--- src/rtl/timer_pkg.sv ---
// timer_pkg: shared widths and FSM state encoding for interval_timer_ctrl.
package timer_pkg;
    localparam int CNT_W      = 4;
    localparam int TICK_CNT_W = 8;
    typedef logic [1:0] state_t;
    localparam logic [1:0] IDLE = 2'd0;
    localparam logic [1:0] LOAD = 2'd1;
    localparam logic [1:0] RUN  = 2'd2;
    localparam logic [1:0] DONE = 2'd3;
endpackage

--- src/rtl/up_counter_load.sv ---
// up_counter_load: 4-bit up counter with synchronous load taking priority over increment.
module up_counter_load
    import timer_pkg::*;
(
    input  logic             clk,
    input  logic             rst,
    input  logic             load,
    input  logic [CNT_W-1:0] data_in,
    output logic [CNT_W-1:0] count
);
    always_ff @(posedge clk or posedge rst)
        if (rst) count <= '0;
        else if (load) count <= data_in;
        else count <= count + 1'b1;
endmodule

--- src/rtl/interval_timer_ctrl.sv ---
// interval_timer_ctrl: one-shot / periodic interval timer FSM driving a loadable counter.
// Define TIMER_TICK_CNT_EN to add the saturating tick_count output.
module interval_timer_ctrl
    import timer_pkg::*;
(
    input  logic             clk,
    input  logic             rst,
    input  logic             start,
    input  logic             stop,
    input  logic             periodic,
    input  logic [CNT_W-1:0] start_val,
    input  logic [CNT_W-1:0] end_val,
    output logic             ready,
    output logic             busy,
    output logic             tick,
    output logic             done,
    output logic [CNT_W-1:0] count
`ifdef TIMER_TICK_CNT_EN
    ,output logic [TICK_CNT_W-1:0] tick_count
`endif
);
    state_t           r_state;
    state_t           w_next;
    logic [CNT_W-1:0] r_start, r_end, w_data;
    logic             r_per, w_term, w_accept, w_reload, w_inc;
    assign w_term   = count == r_end;
    assign ready    = r_state == IDLE;
    assign busy     = r_state == LOAD || r_state == RUN;
    assign tick     = r_state == RUN && w_term;
    assign done     = r_state == DONE && !stop;
    assign w_accept = ready && start && !stop;
    assign w_reload = !stop && (r_state == LOAD || (tick && r_per));
    assign w_inc    = r_state == RUN && !stop && !w_term;
    // Holding is a self-load, so the counter only needs load/data_in.
    assign w_data   = w_reload ? r_start : count;
    always_comb
        w_next = r_state == IDLE ? (w_accept ? LOAD : IDLE) :
                 stop            ? IDLE :
                 r_state == LOAD ? RUN :
                 r_state == RUN  ? ((w_term && !r_per) ? DONE : RUN) : IDLE;
    always_ff @(posedge clk or posedge rst)
        if (rst) begin
            r_state <= IDLE;
            r_start <= '0;
            r_end   <= '0;
            r_per   <= 1'b0;
        end else begin
            r_state <= w_next;
            if (w_accept) begin
                r_start <= start_val;
                r_end   <= end_val;
                r_per   <= periodic;
            end
        end
    up_counter_load u_cnt (
        .clk     (clk),
        .rst     (rst),
        .load    (!w_inc),
        .data_in (w_data),
        .count   (count)
    );
`ifdef TIMER_TICK_CNT_EN
    logic [TICK_CNT_W-1:0] r_tick_cnt;
    always_ff @(posedge clk or posedge rst)
        if (rst) r_tick_cnt <= '0;
        else if (w_accept) r_tick_cnt <= '0;
        else if (tick && r_tick_cnt != '1) r_tick_cnt <= r_tick_cnt + 1'b1;
    assign tick_count = r_tick_cnt;
`endif
endmodule

--- config.mk ---
export PLATFORM = ihp-sg13g2
export DESIGN_NAME = interval_timer_ctrl
export DESIGN_NICKNAME = d
export VERILOG_FILES = /design/src/rtl/timer_pkg.sv /design/src/rtl/up_counter_load.sv /design/src/rtl/interval_timer_ctrl.sv
export SDC_FILE = /design/constraint.sdc
export NUM_CORES = 1
export LEC_CHECK = 0
export ABC_CLOCK_PERIOD_IN_PS = 1300
export BUFFER_PORTS_ARGS = -buffer_cell sg13g2_buf_2
export CORE_AREA = 18 18 81 84
export CTS_CLUSTER_SIZE = 7
export DETAILED_ROUTE_END_ITERATION = 6
export DIE_AREA = 0 0 99 102
export GPL_ROUTABILITY_DRIVEN = 0
export PLACE_DENSITY = 0.56
export SETUP_SLACK_MARGIN = 0.4
export SYNTH_ARGS = -nofsm -noshare
export SYNTH_HDL_FRONTEND = slang
export SYNTH_SLANG_ARGS = --single-unit
--- constraint.sdc ---
create_clock -name clk -period 1.3 [get_ports clk]
set_input_delay 0.26 -clock clk [delete_from_list [all_inputs] [get_ports clk]]
set_output_delay 0.26 -clock clk [all_outputs]
set_load 0.005 [all_outputs]
* Word-level counts from Yosys, hierarchy flattened
Cells that the tools add are included.
** Cells by class
- Muxes and demuxes :: 8
- $add $sub $neg :: 1
- Reductions and logical operators :: 16
- Eq/ne operators :: 4
** Operator list (number)
- 1-bit logical AND :: 9
- 2-bit 2-to-1 mux :: 4
- 4-bit 2-to-1 mux :: 2
- 4-bit by 1-bit adder with 4-bit output, second input constant :: 1
- 2-bit == test, second input constant :: 2
- 4-bit == test :: 1
- 1-bit zero test :: 3
- 2-bit by 1-bit == test with 1-bit output, second input constant :: 1
- 2-bit zero test :: 1
- 1-bit logical OR :: 2
- 1-bit 2-to-1 mux :: 2
- 2-bit nonzero test :: 1
** Word-level totals
- Logic and storage cells :: 34
- Input port bits :: 13
- Register bits after elaboration :: 15
- Output and inout bits :: 8

* Depth between registers and ports, before layout
Gate-level depths: netlist of the first run.
- Depth after elaboration :: 7
- Depth in mapped cells :: 6
- Mapped depth without buffers :: 5

* Hierarchy
A second synthesis of the first run with hierarchy kept.
** Second synthesis, totals
- Cell total of the unflattened synthesis :: 96
- Area total of the unflattened synthesis :: 1603.8 um^2
** Modules (own cells, without submodules)
- interval_timer_ctrl :: seq. area each 538.9 um^2, cells an instance 78, instances 1, area each 1277.2 um^2
- up_counter_load :: seq. area each 196.0 um^2, cells an instance 18, instances 1, area each 326.6 um^2

* Worst setup path before layout of the first run
OpenSTA, ideal clock, no wires.
- Kind :: flip-flop to flip-flop
- From :: register u_cnt.count[0]
- To :: register u_cnt.count[3]
- Stages on the path, launching flop included :: 6
- Arrival :: 0.968 ns
- Setup slack :: 0.213 ns
- Path buffers :: 0
- Library setup time :: 0.119 ns
- Required time :: 1.181 ns
- Cells stage by stage :: dfrbpq_1 > xnor2_1 > nand4_1 > nand2_2 > mux2_1 > a21o_1
** Between the ends
- Longest elaborated chain between the ends :: 6
** Ends and longest elaborated chain
- start: declaration :: RTL line up_counter_load.sv:9 : output logic [CNT_W-1:0] count
- start signal: assignment :: RTL line up_counter_load.sv:13 : else if (load) count <= data_in;
- start signal: assignment :: RTL line up_counter_load.sv:14 : else count <= count + 1'b1;
- 4-bit == test :: RTL line interval_timer_ctrl.sv:26 : assign w_term = count == r_end;
- 1-bit logical AND :: RTL line interval_timer_ctrl.sv:29 : assign tick = r_state == RUN && w_term;
- 1-bit logical AND :: RTL line interval_timer_ctrl.sv:32 : assign w_reload = !stop && (r_state == LOAD || (tick && r_per));
- 1-bit logical OR :: RTL line interval_timer_ctrl.sv:32
- 1-bit logical AND :: RTL line interval_timer_ctrl.sv:32
- 2-bit nonzero test (no line)
Several ways; a longest one is shown, not always the timed one.
A chain may end at the register's enable or synchronous reset.

* Worst setup path after layout of the first run
- From :: register u_cnt.count[2]
- To :: output tick
** Between the ends
- Longest elaborated chain between the ends :: 2
** Ends and longest elaborated chain
- 4-bit == test :: RTL line interval_timer_ctrl.sv:26
- 1-bit logical AND :: RTL line interval_timer_ctrl.sv:29
- end: declaration :: RTL line interval_timer_ctrl.sv:15 : output logic tick,
Every way passes these cells.

==> summary.log, run 1 <==
[floorplanning] std cell rows 17
[timing] fmax 893 MHz
[hold_path] start point of the worst hold path stop
[placement] final HPWL from detailed placement 1860 µm
[clocking] number of buffers on the longest clock path 2
[global_routing] vias in the first global route 666
[setup_path] nature of the critical path endpoint primary output
[clocking] clock tree from TritonCTS done
[timing] final setup violation count 0
[clocking] clock insertion delay at the later pin of the skew report 180 ps
[global_routing] global route total overflow 0
[setup_path] crit-path leading delay family simple AND/OR/NAND/NOR gates
[final_layout] # diodes 0
[timing] total negative slack 0 ps
[clocking] hold-fix buffer count after cts 0
[timing] worst rel slew slack 0.917
[final_layout] post-route cell area 1900 µm²
[clocking] Inserted Clock Buffers 5
[routing] number of remaining DRC errors 0
[setup_path] slowest stage cell on the critical path sg13g2_dfrbpq_2
[setup_path] worst reg2reg path depth 6
[power] static power due to leakage 142 nW
[routing] Detail Route Antenna Nets 0
[synth] post-synthesis cell count 72
[power] Peak supply drop 3780 µV
[setup_path] Arr. time, crit path 860 ps
[setup_path] Worst R2R Start u_cnt.count[2]
[setup_path] worst-path maximum fanout 4
[timing] pins over their fanout limit 0
[synth] number of nets in the synthesized netlist 85
[final_layout] fraction of layout instances using a drive strength above 1 0.462
[timing] clock skew 9.04 ps
[floorplanning] Die X 99 µm
[setup_path] endpoint required time on the critical path 1040 ps
[hold_path] number of cells on the worst hold path 2
[synth] mapped cell area 1380 µm²
[synth] total of warnings raised by yosys 1
[placement] Port-buffer cells 20
[clocking] clk sinks 15
[routing] total number of vias 673
[routing] Detailed Route WL 2650 µm
[global_routing] All-Layer GR Usage 0.0395
[final_layout] area growth from synthesis to layout 37.5%
[synth] Post-synth top cells sg13g2_dfrbpq_1 (15), sg13g2_mux2_1 (10), sg13g2_inv_1 (8), sg13g2_nor2_1 (5)
[setup_path] stage delay of the slowest cell on the critical path 210 ps
[floorplanning] count of boundary I/O pins 21
[floorplanning] Placeable Area 4010 µm²
[timing] crit share post-route 0.861
[routing] routed wire length per instance 22.3 µm
[routing] vias per cell 5.66
[global_routing] maximum number of pins on one net before global-route repair 9
[setup_path] critical path start-end classification reg2out
[global_routing] antenna violations before repair 0
[clocking] CTS clk-pin slew, worst paths 50 ps
[outcome] result of the run completed
[floorplanning] vertical die dimension 102 µm
[hold_path] hold worst-path end r_state[1]
[power] power density normalized to cell area 763 nW/µm²
[setup_path] R2R Setup Slk 180 ps
[routing] first-pass iteration count of the detailed router 4
[timing] final hold vios 0
[timing] RSZ-0062 raised after global routing yes
[synth] cell with the most instances after synthesis sg13g2_dfrbpq_1
[setup_path] worst reg2reg endpoint u_cnt.count[1]
[hold_path] path type of the worst min-delay path in2reg
[final_layout] total of fill cells in the finished design 248
[routing] DR iter-0 viols 58
[floorplanning] Well Taps 0
[synth] Cell variety after synth 23
[synth] share of Yosys cell area claimed by the top area cell type 0.532
[synth] ranking of synthesized cells by area sg13g2_dfrbpq_1 (53%), sg13g2_mux2_1 (13%), sg13g2_mux2_2 (4.3%)
[floorplanning] Die Area 10,100 µm²
[placement] instance area after placement 1580 µm²
[global_routing] first-pass GRT wire length 4150 µm
[floorplanning] effective utilization at floorplan 0.345
[synth] most instantiated flip-flop cell in the synthesis netlist sg13g2_dfrbpq_1
[synth] FF+latch count, synth 15
[timing] transition at the pin with the smallest max-transition slack 209 ps
[clocking] clock root buffer sg13g2_buf_2
[clocking] H-tree levels 2
[synth] proportion of synthesized chip area in sequential cells 0.532
[setup_path] kind of launch point of the worst setup path flop
[synth] area leader, netlist sg13g2_dfrbpq_1
[synth] post-synthesis area per instance 19.2 µm²
[setup_path] worst path bufs/invs 1
[timing] max-slew violation total from the final report 0
[final_layout] net count reported at finish 131
[job] # Max-Cap Violations 0
[setup_path] list of cells traversed by the critical path xnor2_1 -> nand4_1 -> nor2_1 -> buf_2
[timing] Period minus WS final 1120 ps
[through the flow]
step / power (mW) / std cells / hold WS, ps / utilization / setup slack, ps
after floorplan: 1.04 / 72 / 270 / - / 278
after global placement: 1.14 / 93 / 290 / 0.394 / 178
after detailed placement: 1.15 / 93 / 295 / 0.394 / 165
after CTS: 1.39 / 111 / 225 / 0.433 / 183
after global routing: 1.53 / 119 / 226 / 0.474 / 86.7
final: 1.45 / 119 / 247 / 0.474 / 180
[logic make-up (layout without fill, tap and decap cells)]
kind of cell              after synthesis  after routing  share of synthesized area
buffers and inverters                  10             57                     0.0433
xor gates and xnor gates                4              4                     0.0420
and+or+nand+nor                        20             20                      0.134
DFF                                    15             15                      0.532
AOI/OAI and AO/OA                      10             10                     0.0748
muxes                                  13             13                      0.175
[routing by layer]
metal | routed length [µm] | track usage | vias to the layer above | share of wire
Metal1 | - | - | 349 | -
Metal2 | 1290 | 0.0931 | 305 | 0.49
Metal3 | 1250 | 0.0673 | 19 | 0.47
Metal4 | 109 | 0 | 0 | 0.041
Metal5 | 0 | 0 | - | 0
[flip-flops by register name (all words and copies together), names as in the netlist]
register,flops
r_end,4
r_start,4
u_cnt.count,4
r_state,2
r_per,1
[worst register-to-register path, delay by kind of cell (launching register included)]
kind | cells | stage delay [ps]
XOR/XNOR | 1 | 100
AND/OR/NAND/NOR | 2 | 260
AO/OA/AOI/OAI | 1 | 90
multiplexers | 1 | 190
buffers and inverters | 1 | 140
flip-flops | 1 | 210
[report_power, final]
part / switching, mW / total, mW / internal (mW)
Combinational: 0.161 / 0.399 / 0.238
Clock: 0.106 / 0.201 / 0.0954
Sequential: 0.0591 / 0.850 / 0.791
Total: 0.326 / 1.45 / 1.12
[final cells by class]
| cell class | count | area [µm²] | share of cell area |
|---|---|---|---|
| inverters | 8 | 43.5 | 0.0229 |
| clock inverters | 1 | 5.44 | 0.00286 |
| clock buffers | 7 | 59.9 | 0.0315 |
| multi-input cells | 47 | 622 | 0.327 |
| flip-flops and latches | 15 | 749 | 0.394 |
| repair buffers | 41 | 421 | 0.221 |
[cells in the final DEF (no fill, tap or decap), types with 3 or more instances in the layout]
cell | synthesis | routed
sg13g2_nand2_2 | 1 | 3
sg13g2_inv_1 | 8 | 9
sg13g2_mux2_2 | 3 | 3
sg13g2_dfrbpq_1 | 15 | 7
sg13g2_xnor2_1 | 4 | 4
sg13g2_nor2_2 | 0 | 3
sg13g2_o21ai_1 | 3 | 3
sg13g2_mux2_1 | 10 | 10
sg13g2_dfrbpq_2 | 0 | 8
sg13g2_buf_2 | 1 | 30
sg13g2_buf_1 | 1 | 14
[how the worst max path moves through the flow]
stage / from / endpoint / slack, ps / cells past startpoint
2_1_floorplan: u_cnt.count[0] / u_cnt.count[3] / 280 / 5
3_3_place_gp: u_cnt.count[2] / u_cnt.count[1] / 180 / 5
3_5_place_dp: u_cnt.count[0] / u_cnt.count[3] / 170 / 5
4_1_cts: r_end[1] / tick / 180 / 4
5_1_grt: u_cnt.count[2] / tick / 90 / 4
6_report: u_cnt.count[2] / tick / 180 / 4
[repair_timing]
item	in CTS	in global routing
setup buffers	10	8
gates resized for setup	6	17
endpoints found under the setup margin	15	19
cloned	0	0
pin swaps	4	5
Note: power is estimated with default switching activity, not from simulation.
==> run 2, diff against run 1 <==
--- a/config.mk
+++ b/config.mk
@@ -6,7 +6,7 @@
 export NUM_CORES = 1
 export LEC_CHECK = 0
 export ABC_CLOCK_PERIOD_IN_PS = 1300
-export BUFFER_PORTS_ARGS = -buffer_cell sg13g2_buf_2
+export BUFFER_PORTS_ARGS = -buffer_cell sg13g2_buf_1
 export CORE_AREA = 18 18 81 84
 export CTS_CLUSTER_SIZE = 7
 export DETAILED_ROUTE_END_ITERATION = 6
==> summary.log, run 2 (synthesis gave the netlist of run 1 again) <==
[floorplanning] std cell rows 17 [unchanged]
[clocking] H-tree levels 2 [unchanged]
[clocking] clk sinks 15 [unchanged]
[timing] Period minus WS final 1120 ps [+2.13 ps]
[clocking] number of buffers on the longest clock path 2 [unchanged]
[global_routing] vias in the first global route 704 [+5.7%]
[final_layout] area growth from synthesis to layout 32.4%
[floorplanning] Die Area 10,100 µm² [unchanged]
[hold_path] hold worst-path end r_per
[setup_path] Worst R2R Start u_cnt.count[2]
[floorplanning] effective utilization at floorplan 0.345 [unchanged]
[floorplanning] Well Taps 0 [unchanged]
[setup_path] worst-path maximum fanout 3 [-1]
[timing] worst rel slew slack 0.933 [+0.0161]
[final_layout] post-route cell area 1830 µm² [-3.7%]
[global_routing] antenna violations before repair 0 [unchanged]
[power] switching power share of the total 0.232 [+0.00755]
[setup_path] R2R Setup Slk 200 ps [+20 ps]
[clocking] clock tree from TritonCTS done
[setup_path] worst reg2reg path depth 6 [unchanged]
[timing] final critical-path setup slack 178 ps [-2.13 ps]
[timing] clock skew 11.6 ps [+2.54 ps]
[hold_path] path type of the worst min-delay path in2reg
[routing] Detailed Route WL 2660 µm [+0.38%]
[timing] max-slew violation total from the final report 0 [unchanged]
[final_layout] total of fill cells in the finished design 255 [+2.8%]
[timing] final setup violation count 0 [unchanged]
[global_routing] All-Layer GR Usage 0.0413 [+0.00177]
[timing] fmax 891 MHz [-0.19%]
[hold_path] start point of the worst hold path periodic
[power] sequential group share of total power 0.591 [+0.005]
[power] share of power burned in combinational logic 0.265 [-0.010]
[job] # Max-Cap Violations 0 [unchanged]
[final_layout] # diodes 0 [unchanged]
[setup_path] endpoint required time on the critical path 1040 ps [about the same]
[timing] RSZ-0062 raised after global routing yes
[routing] total number of vias 614 [-8.8%]
[clocking] clock insertion delay at the later pin of the skew report 190 ps [about the same]
[final_layout] leading cell types in the layout, fill and taps excluded sg13g2_buf_1 (34), sg13g2_buf_2 (12), sg13g2_mux2_1 (10), sg13g2_dfrbpq_2 (10), sg13g2_inv_1 (9)
[setup_path] kind of launch point of the worst setup path flop
[placement] Port-buffer cells 20 [unchanged]
[final_layout] fraction of layout instances using a drive strength above 1 0.319 [-0.143]
[global_routing] first-pass GRT wire length 4370 µm [+5.2%]
[setup_path] worst reg2reg endpoint u_cnt.count[1]
[routing] first-pass iteration count of the detailed router 3 [-1]
[power] static power due to leakage 144 nW [+1.2%]
[setup_path] nature of the critical path endpoint primary output
[final_layout] net count reported at finish 131 [unchanged]
[floorplanning] count of boundary I/O pins 21 [unchanged]
[placement] instance area after placement 1550 µm² [-2.0%]
[outcome] result of the run completed
[routing] vias per cell 5.16 [-8.8%]
[final_layout] most common cell after layout, fill and taps aside sg13g2_buf_1
[floorplanning] vertical die dimension 102 µm [unchanged]
[floorplanning] Placeable Area 4010 µm² [unchanged]
[power] power density normalized to cell area 785 nW/µm² [+2.9%]
[clocking] hold-fix buffer count after cts 0 [unchanged]
[clocking] clock root buffer sg13g2_buf_2
[floorplanning] Die X 99 µm [unchanged]
[setup_path] Arr. time, crit path 860 ps [about the same]
[power] Internal 1.10 mW [-1.9%]
[routing] Detail Route Antenna Nets 0 [unchanged]
[routing] number of remaining DRC errors 0 [unchanged]
[power] switching pwr 333 µW [+2.4%]
[clocking] CTS clk-pin slew, worst paths 60 ps [about the same]
[routing] routed wire length per instance 22.3 µm [+0.38%]
[hold_path] number of cells on the worst hold path 2 [unchanged]
[timing] transition at the pin with the smallest max-transition slack 169 ps [-40.3 ps]
[power] proportion of power drawn by the clock network 0.145 [+0.006]
[placement] Setup Slack @ Placement 153 ps [-12.5 ps]
[global_routing] maximum number of pins on one net before global-route repair 9 [unchanged]
[power] Peak supply drop 5190 µV [+38%]
[clocking] Inserted Clock Buffers 5 [unchanged]
[timing] crit share post-route 0.863 [+0.00164]
[routing] DR iter-0 viols 49 [-16%]
[timing] pins over their fanout limit 0 [unchanged]
[global_routing] global route total overflow 0 [unchanged]
[setup_path] critical path start-end classification reg2out
[timing] total negative slack 0 ps [unchanged]
[timing] final hold vios 0 [unchanged]
[placement] final HPWL from detailed placement 1890 µm [+1.9%]
[final_layout] largest registers in the final layout r_end x4, r_start x4, u_cnt.count x4
==> run 2: area by class of cell <==
type / count / area (µm²) / area share
clock buffer: 7 / 59.9 / 0.0327
clock inverter: 1 / 5.44 / 0.00297
inverter: 8 / 43.5 / 0.0238
multi-input combinational: 47 / 626 / 0.342
sequential: 15 / 753 / 0.411
timing repair buffer: 41 / 343 / 0.187
==> run 2: metal layers <==
metal   global-route usage  vias up  share of wire  wire length [µm]
Metal1                   -      349              -                 -
Metal2              0.0969      261           0.52              1380
Metal3              0.0706        4           0.47              1260
Metal4                   0        0         0.0071                19
Metal5                   0        -              0                 0
==> run 2: how the worst max path moves through the flow <==
stage	slack [ps]	to	startpoint
2_1_floorplan	280	u_cnt.count[3]	u_cnt.count[0]
3_3_place_gp	180	u_cnt.count[1]	u_cnt.count[0]
3_5_place_dp	150	u_cnt.count[3]	u_cnt.count[0]
4_1_cts	160	tick	r_end[1]
5_1_grt	120	tick	r_end[2]
6_report	180	tick	u_cnt.count[2]
==> run 2: through the flow <==
step                hold WS (ps)  total power, mW  utilization  instances
finish                       246             1.44        0.457        119
global route                 233             1.51        0.457        119
CTS                          247             1.41        0.433        116
global placement             288             1.13        0.386         94
floorplan                    270             1.04            -         72
detailed placement           293             1.13        0.386         94
==> run 2: worst max-delay path, cell delays in order, from the launching register on <==
cell	delay (ps)
sg13g2_dfrbpq_2	200
sg13g2_xnor2_1	110
sg13g2_nand4_1	190
sg13g2_nor2_1	80
sg13g2_buf_1	100
==> run 2: power groups by stage <==
stage / Clock [mW] / Combinational [mW] / Sequential (mW)
2_1_floorplan: 0 / 0.191 / 0.847
3_3_place_gp: 0 / 0.263 / 0.864
3_5_place_dp: 0 / 0.264 / 0.870
4_1_cts: 0.212 / 0.349 / 0.847
5_1_grt: 0.231 / 0.424 / 0.859
6_report: 0.208 / 0.380 / 0.849
==> run 2: repair_timing <==
| action | 4_1_cts | 5_1_grt |
|---|---|---|
| endpoints found under the setup margin | 15 | 20 |
| setup buffers | 14 | 3 |
| gates cloned | 0 | 0 |
| resized for setup | 7 | 19 |
| pin swaps | 5 | 7 |
==> run 3, diff against run 2 <==
--- a/config.mk
+++ b/config.mk
@@ -5,6 +5,7 @@
 export SDC_FILE = /design/constraint.sdc
 export NUM_CORES = 1
 export LEC_CHECK = 0
+export ABC_AREA = 1
 export ABC_CLOCK_PERIOD_IN_PS = 1300
 export BUFFER_PORTS_ARGS = -buffer_cell sg13g2_buf_1
 export CORE_AREA = 18 18 81 84
@@ -12,7 +13,7 @@
 export DETAILED_ROUTE_END_ITERATION = 6
 export DIE_AREA = 0 0 99 102
 export GPL_ROUTABILITY_DRIVEN = 0
-export PLACE_DENSITY = 0.56
+export PLACE_DENSITY = 0.57
 export SETUP_SLACK_MARGIN = 0.4
 export SYNTH_ARGS = -nofsm -noshare
 export SYNTH_HDL_FRONTEND = slang
==> summary.log, run 3 <==
[clocking] CTS clk-pin slew, worst paths 50 ps [about the same]
[timing] clock skew 2.05 ps [-9.53 ps]
[hold_path] path type of the worst min-delay path in2reg
[synth] FF+latch count, synth 15 [unchanged]
[global_routing] antenna violations before repair 0 [unchanged]
[routing] DR iter-0 viols 54 [+10%]
[power] power density normalized to cell area 797 nW/µm² [+1.6%]
[clocking] clock tree from TritonCTS done
[synth] post-synthesis cell count 84 [+17%]
[placement] final HPWL from detailed placement 1930 µm [+2.3%]
[global_routing] maximum number of pins on one net before global-route repair 8 [-1]
[final_layout] area growth from synthesis to layout 25.3%
[global_routing] global route total overflow 0 [unchanged]
[setup_path] stage delay of the slowest cell on the critical path 200 ps [about the same]
[setup_path] R2R Setup Slk 270 ps [+70 ps]
[synth] Post-synth top cells sg13g2_nand2_1 (24), sg13g2_dfrbpq_1 (15), sg13g2_mux2_1 (8), sg13g2_nand3_1 (6), sg13g2_nor2_1 (6)
[clocking] clock root buffer sg13g2_buf_2
[routing] number of remaining DRC errors 0 [unchanged]
[outcome] result of the run completed
[final_layout] largest registers in the final layout r_end x4, r_start x4, u_cnt.count x4
[setup_path] worst reg2reg endpoint u_cnt.count[3]
[timing] max-slew violation total from the final report 0 [unchanged]
[synth] cell with the most instances after synthesis sg13g2_nand2_1
[power] Internal 1.07 mW [-2.7%]
[floorplanning] Well Taps 0 [unchanged]
[synth] total of warnings raised by yosys 1 [unchanged]
[synth] post-synthesis share of cell area spent on and, or, nand and nor gates 0.245 [+0.111]
[global_routing] All-Layer GR Usage 0.0370 [-0.00428]
[floorplanning] effective utilization at floorplan 0.352 [+0.00769]
[clocking] H-tree levels 2 [unchanged]
[final_layout] # diodes 0 [unchanged]
[floorplanning] std cell rows 17 [unchanged]
[setup_path] cell with the most instances on the worst path sg13g2_nand2_2
[clocking] clock insertion delay at the later pin of the skew report 170 ps [-20 ps]
[routing] routed wire length per instance 21.1 µm [-5.7%]
[synth] ranking of synthesized cells by area sg13g2_dfrbpq_1 (52%), sg13g2_nand2_1 (12%), sg13g2_mux2_1 (10%)
[floorplanning] vertical die dimension 102 µm [unchanged]
[global_routing] first-pass GRT wire length 3970 µm [-9.2%]
[hold_path] start point of the worst hold path stop
[synth] post-synthesis xor/xnor area fraction 0.0616 [+0.0196]
[synth] Cell variety after synth 17 [-26%]
[clocking] number of buffers on the longest clock path 2 [unchanged]
[synth] largest family of logic cells by synthesized area simple AND/OR/NAND/NOR gates
[clocking] clk sinks 15 [unchanged]
[power] sequential group share of total power 0.595 [+0.004]
[power] overall power consumption 1.41 mW [-1.7%]
[synth] most instantiated flip-flop cell in the synthesis netlist sg13g2_dfrbpq_1
[timing] final hold vios 0 [unchanged]
[floorplanning] Die X 99 µm [unchanged]
[routing] vias per cell 5.24 [+1.6%]
[synth] number of nets in the synthesized netlist 97 [+14%]
[timing] fmax 966 MHz [+8.4%]
[timing] total negative slack 0 ps [unchanged]
[power] proportion of power drawn by the clock network 0.122 [-0.023]
[synth] post-synthesis compound-gate area fraction 0.0257 [-0.0491]
[timing] RSZ-0062 raised after global routing yes
[global_routing] vias in the first global route 649 [-7.8%]
[routing] Detail Route Antenna Nets 0 [unchanged]
[timing] final critical-path setup slack 265 ps [+86.8 ps]
[setup_path] endpoint required time on the critical path 1360 ps [+320 ps]
[timing] Period minus WS final 1030 ps [-86.8 ps]
[hold_path] hold worst-path end r_state[1]
[timing] final setup violation count 0 [unchanged]
[synth] fraction of synthesized area in multiplexers 0.103 [-0.0719]
[timing] pins over their fanout limit 0 [unchanged]
[setup_path] kind of launch point of the worst setup path flop
[final_layout] most common cell after layout, fill and taps aside sg13g2_buf_1
[power] switching power share of the total 0.240 [+0.00831]
[power] static power due to leakage 145 nW [+1.2%]
[synth] share of Yosys cell area claimed by the top area cell type 0.520 [-0.0116]
[setup_path] list of cells traversed by the critical path xor2_1 -> nor2_1 -> nand2_2 -> buf_2 -> buf_8 -> nor2_2 -> nor2b_2 -> inv_4 -> nand2_2 -> nand2_2
[floorplanning] Die Area 10,100 µm² [unchanged]
[routing] Detailed Route WL 2550 µm [-4.1%]
[routing] first-pass iteration count of the detailed router 4 [+1]
[floorplanning] count of boundary I/O pins 21 [unchanged]
[placement] Setup Slack @ Placement 288 ps [+136 ps]
[setup_path] critical path start-end classification reg2reg
[power] share of power burned in combinational logic 0.283 [+0.018]
[setup_path] slowest stage cell on the critical path sg13g2_dfrbpq_2
[setup_path] Arr. time, crit path 1100 ps [+240 ps]
[synth] post-synthesis area per instance 16.8 µm² [-12%]
[power] switching pwr 340 µW [+1.8%]
[setup_path] worst-path maximum fanout 5 [+2]
[setup_path] crit-path leading delay family simple AND/OR/NAND/NOR gates
[placement] Port-buffer cells 20 [unchanged]
[synth] area leader, netlist sg13g2_dfrbpq_1
[clocking] hold-fix buffer count after cts 0 [unchanged]
[synth] proportion of synthesized chip area in sequential cells 0.520 [-0.0116]
[synth] mapped cell area 1410 µm² [+2.2%]
[final_layout] leading cell types in the layout, fill and taps excluded sg13g2_buf_1 (25), sg13g2_nand2_1 (15), sg13g2_nand2_2 (11)
[setup_path] worst reg2reg path depth 10 [+4]
[setup_path] Worst R2R Start u_cnt.count[3]
[floorplanning] Placeable Area 4010 µm² [unchanged]
[timing] worst rel slew slack 0.933 [about the same]
[clocking] Inserted Clock Buffers 5 [unchanged]
[timing] transition at the pin with the smallest max-transition slack 169 ps [+0.236 ps]
[hold_path] number of cells on the worst hold path 2 [unchanged]
[job] # Max-Cap Violations 0 [unchanged]
[setup_path] worst path bufs/invs 3 [+2]
[power] Peak supply drop 4350 µV [-16%]
[setup_path] nature of the critical path endpoint flop
[timing] crit share post-route 0.796 [-0.0668]
[final_layout] fraction of layout instances using a drive strength above 1 0.314 [-0.00528]
[final_layout] net count reported at finish 135 [+3.1%]
[routing] total number of vias 634 [+3.3%]
run 3: cell types whose count changed after synthesis, sizes merged, moves of 2 or more:
cell / before / now
a22oi: 2 / 0
xor2: 0 / 5
nand3: 2 / 6
mux2: 13 / 8
xnor2: 4 / 1
o21ai: 3 / 1
nor2: 5 / 8
nand2: 5 / 26
run 3: logic make-up (layout without fill, tap and decap cells):
logic type             Yosys count  in the layout
AND/OR/NAND/NOR                 43             43
buffers and inverters            8             45
AO/OA/AOI/OAI                    4              4
multiplexers                     8              8
XOR/XNOR                         6              6
flip-flops                      15             15
run 3: area by class of cell:
type	count	area, µm²
multi-input cells	61	659
flip-flops and latches	15	748
fillers	261	2240
clock buffers	5	45.4
repair buffers	32	265
inverters	7	49.0
clock inverters	1	5.44
run 3: power groups by stage:
stage	Combinational (mW)	Clock (mW)	Sequential [mW]
after floorplan	0.202	0	0.846
after global placement	0.274	0	0.863
after detailed placement	0.274	0	0.866
after CTS	0.353	0.178	0.840
after global routing	0.444	0.200	0.849
final	0.399	0.173	0.840
run 3: per-layer routing:
metal | routed length, µm | GRT usage
Metal2 | 1580 | 0.101
Metal3 | 930 | 0.0520
Metal4 | 41 | 0
Metal5 | 0 | 0
run 3: worst max-delay path by stage:
stage,startpoint,endpoint,cells past startpoint
after detailed placement,u_cnt.count[0],tick,5
after global placement,u_cnt.count[0],tick,5
after global routing,u_cnt.count[0],u_cnt.count[3],10
after floorplan,u_cnt.count[0],u_cnt.count[0],8
after CTS,u_cnt.count[1],tick,5
final,u_cnt.count[3],u_cnt.count[3],10
run 3: repair_timing:
action	4_1_cts	5_1_grt
gates resized for setup	8	20
pin swaps	2	6
setup buffers	5	3
setup endpoints to repair	7	20
run 3: worst register-to-register path, stage delays in order, from the launching register on:
cell and delay, ps:
sg13g2_dfrbpq_2 200, sg13g2_xor2_1 100, sg13g2_nor2_1 80, sg13g2_nand2_2 90, sg13g2_buf_2 90, sg13g2_buf_8 80
sg13g2_nor2_2 70, sg13g2_nor2b_2 80, sg13g2_inv_4 50, sg13g2_nand2_2 50, sg13g2_nand2_2 30
run 3: stage by stage:
| step | cells | hold slack [ps] | instance area, µm² | utilization |
|---|---|---|---|---|
| finish | 121 | 256 | 1770 | 0.442 |
| global placement | 107 | 284 | 1570 | 0.392 |
| CTS | 118 | 248 | 1690 | 0.421 |
| floorplan | 84 | 270 | 1410 | - |
| detailed placement | 107 | 288 | 1570 | 0.392 |
| global route | 121 | 245 | 1770 | 0.442 |
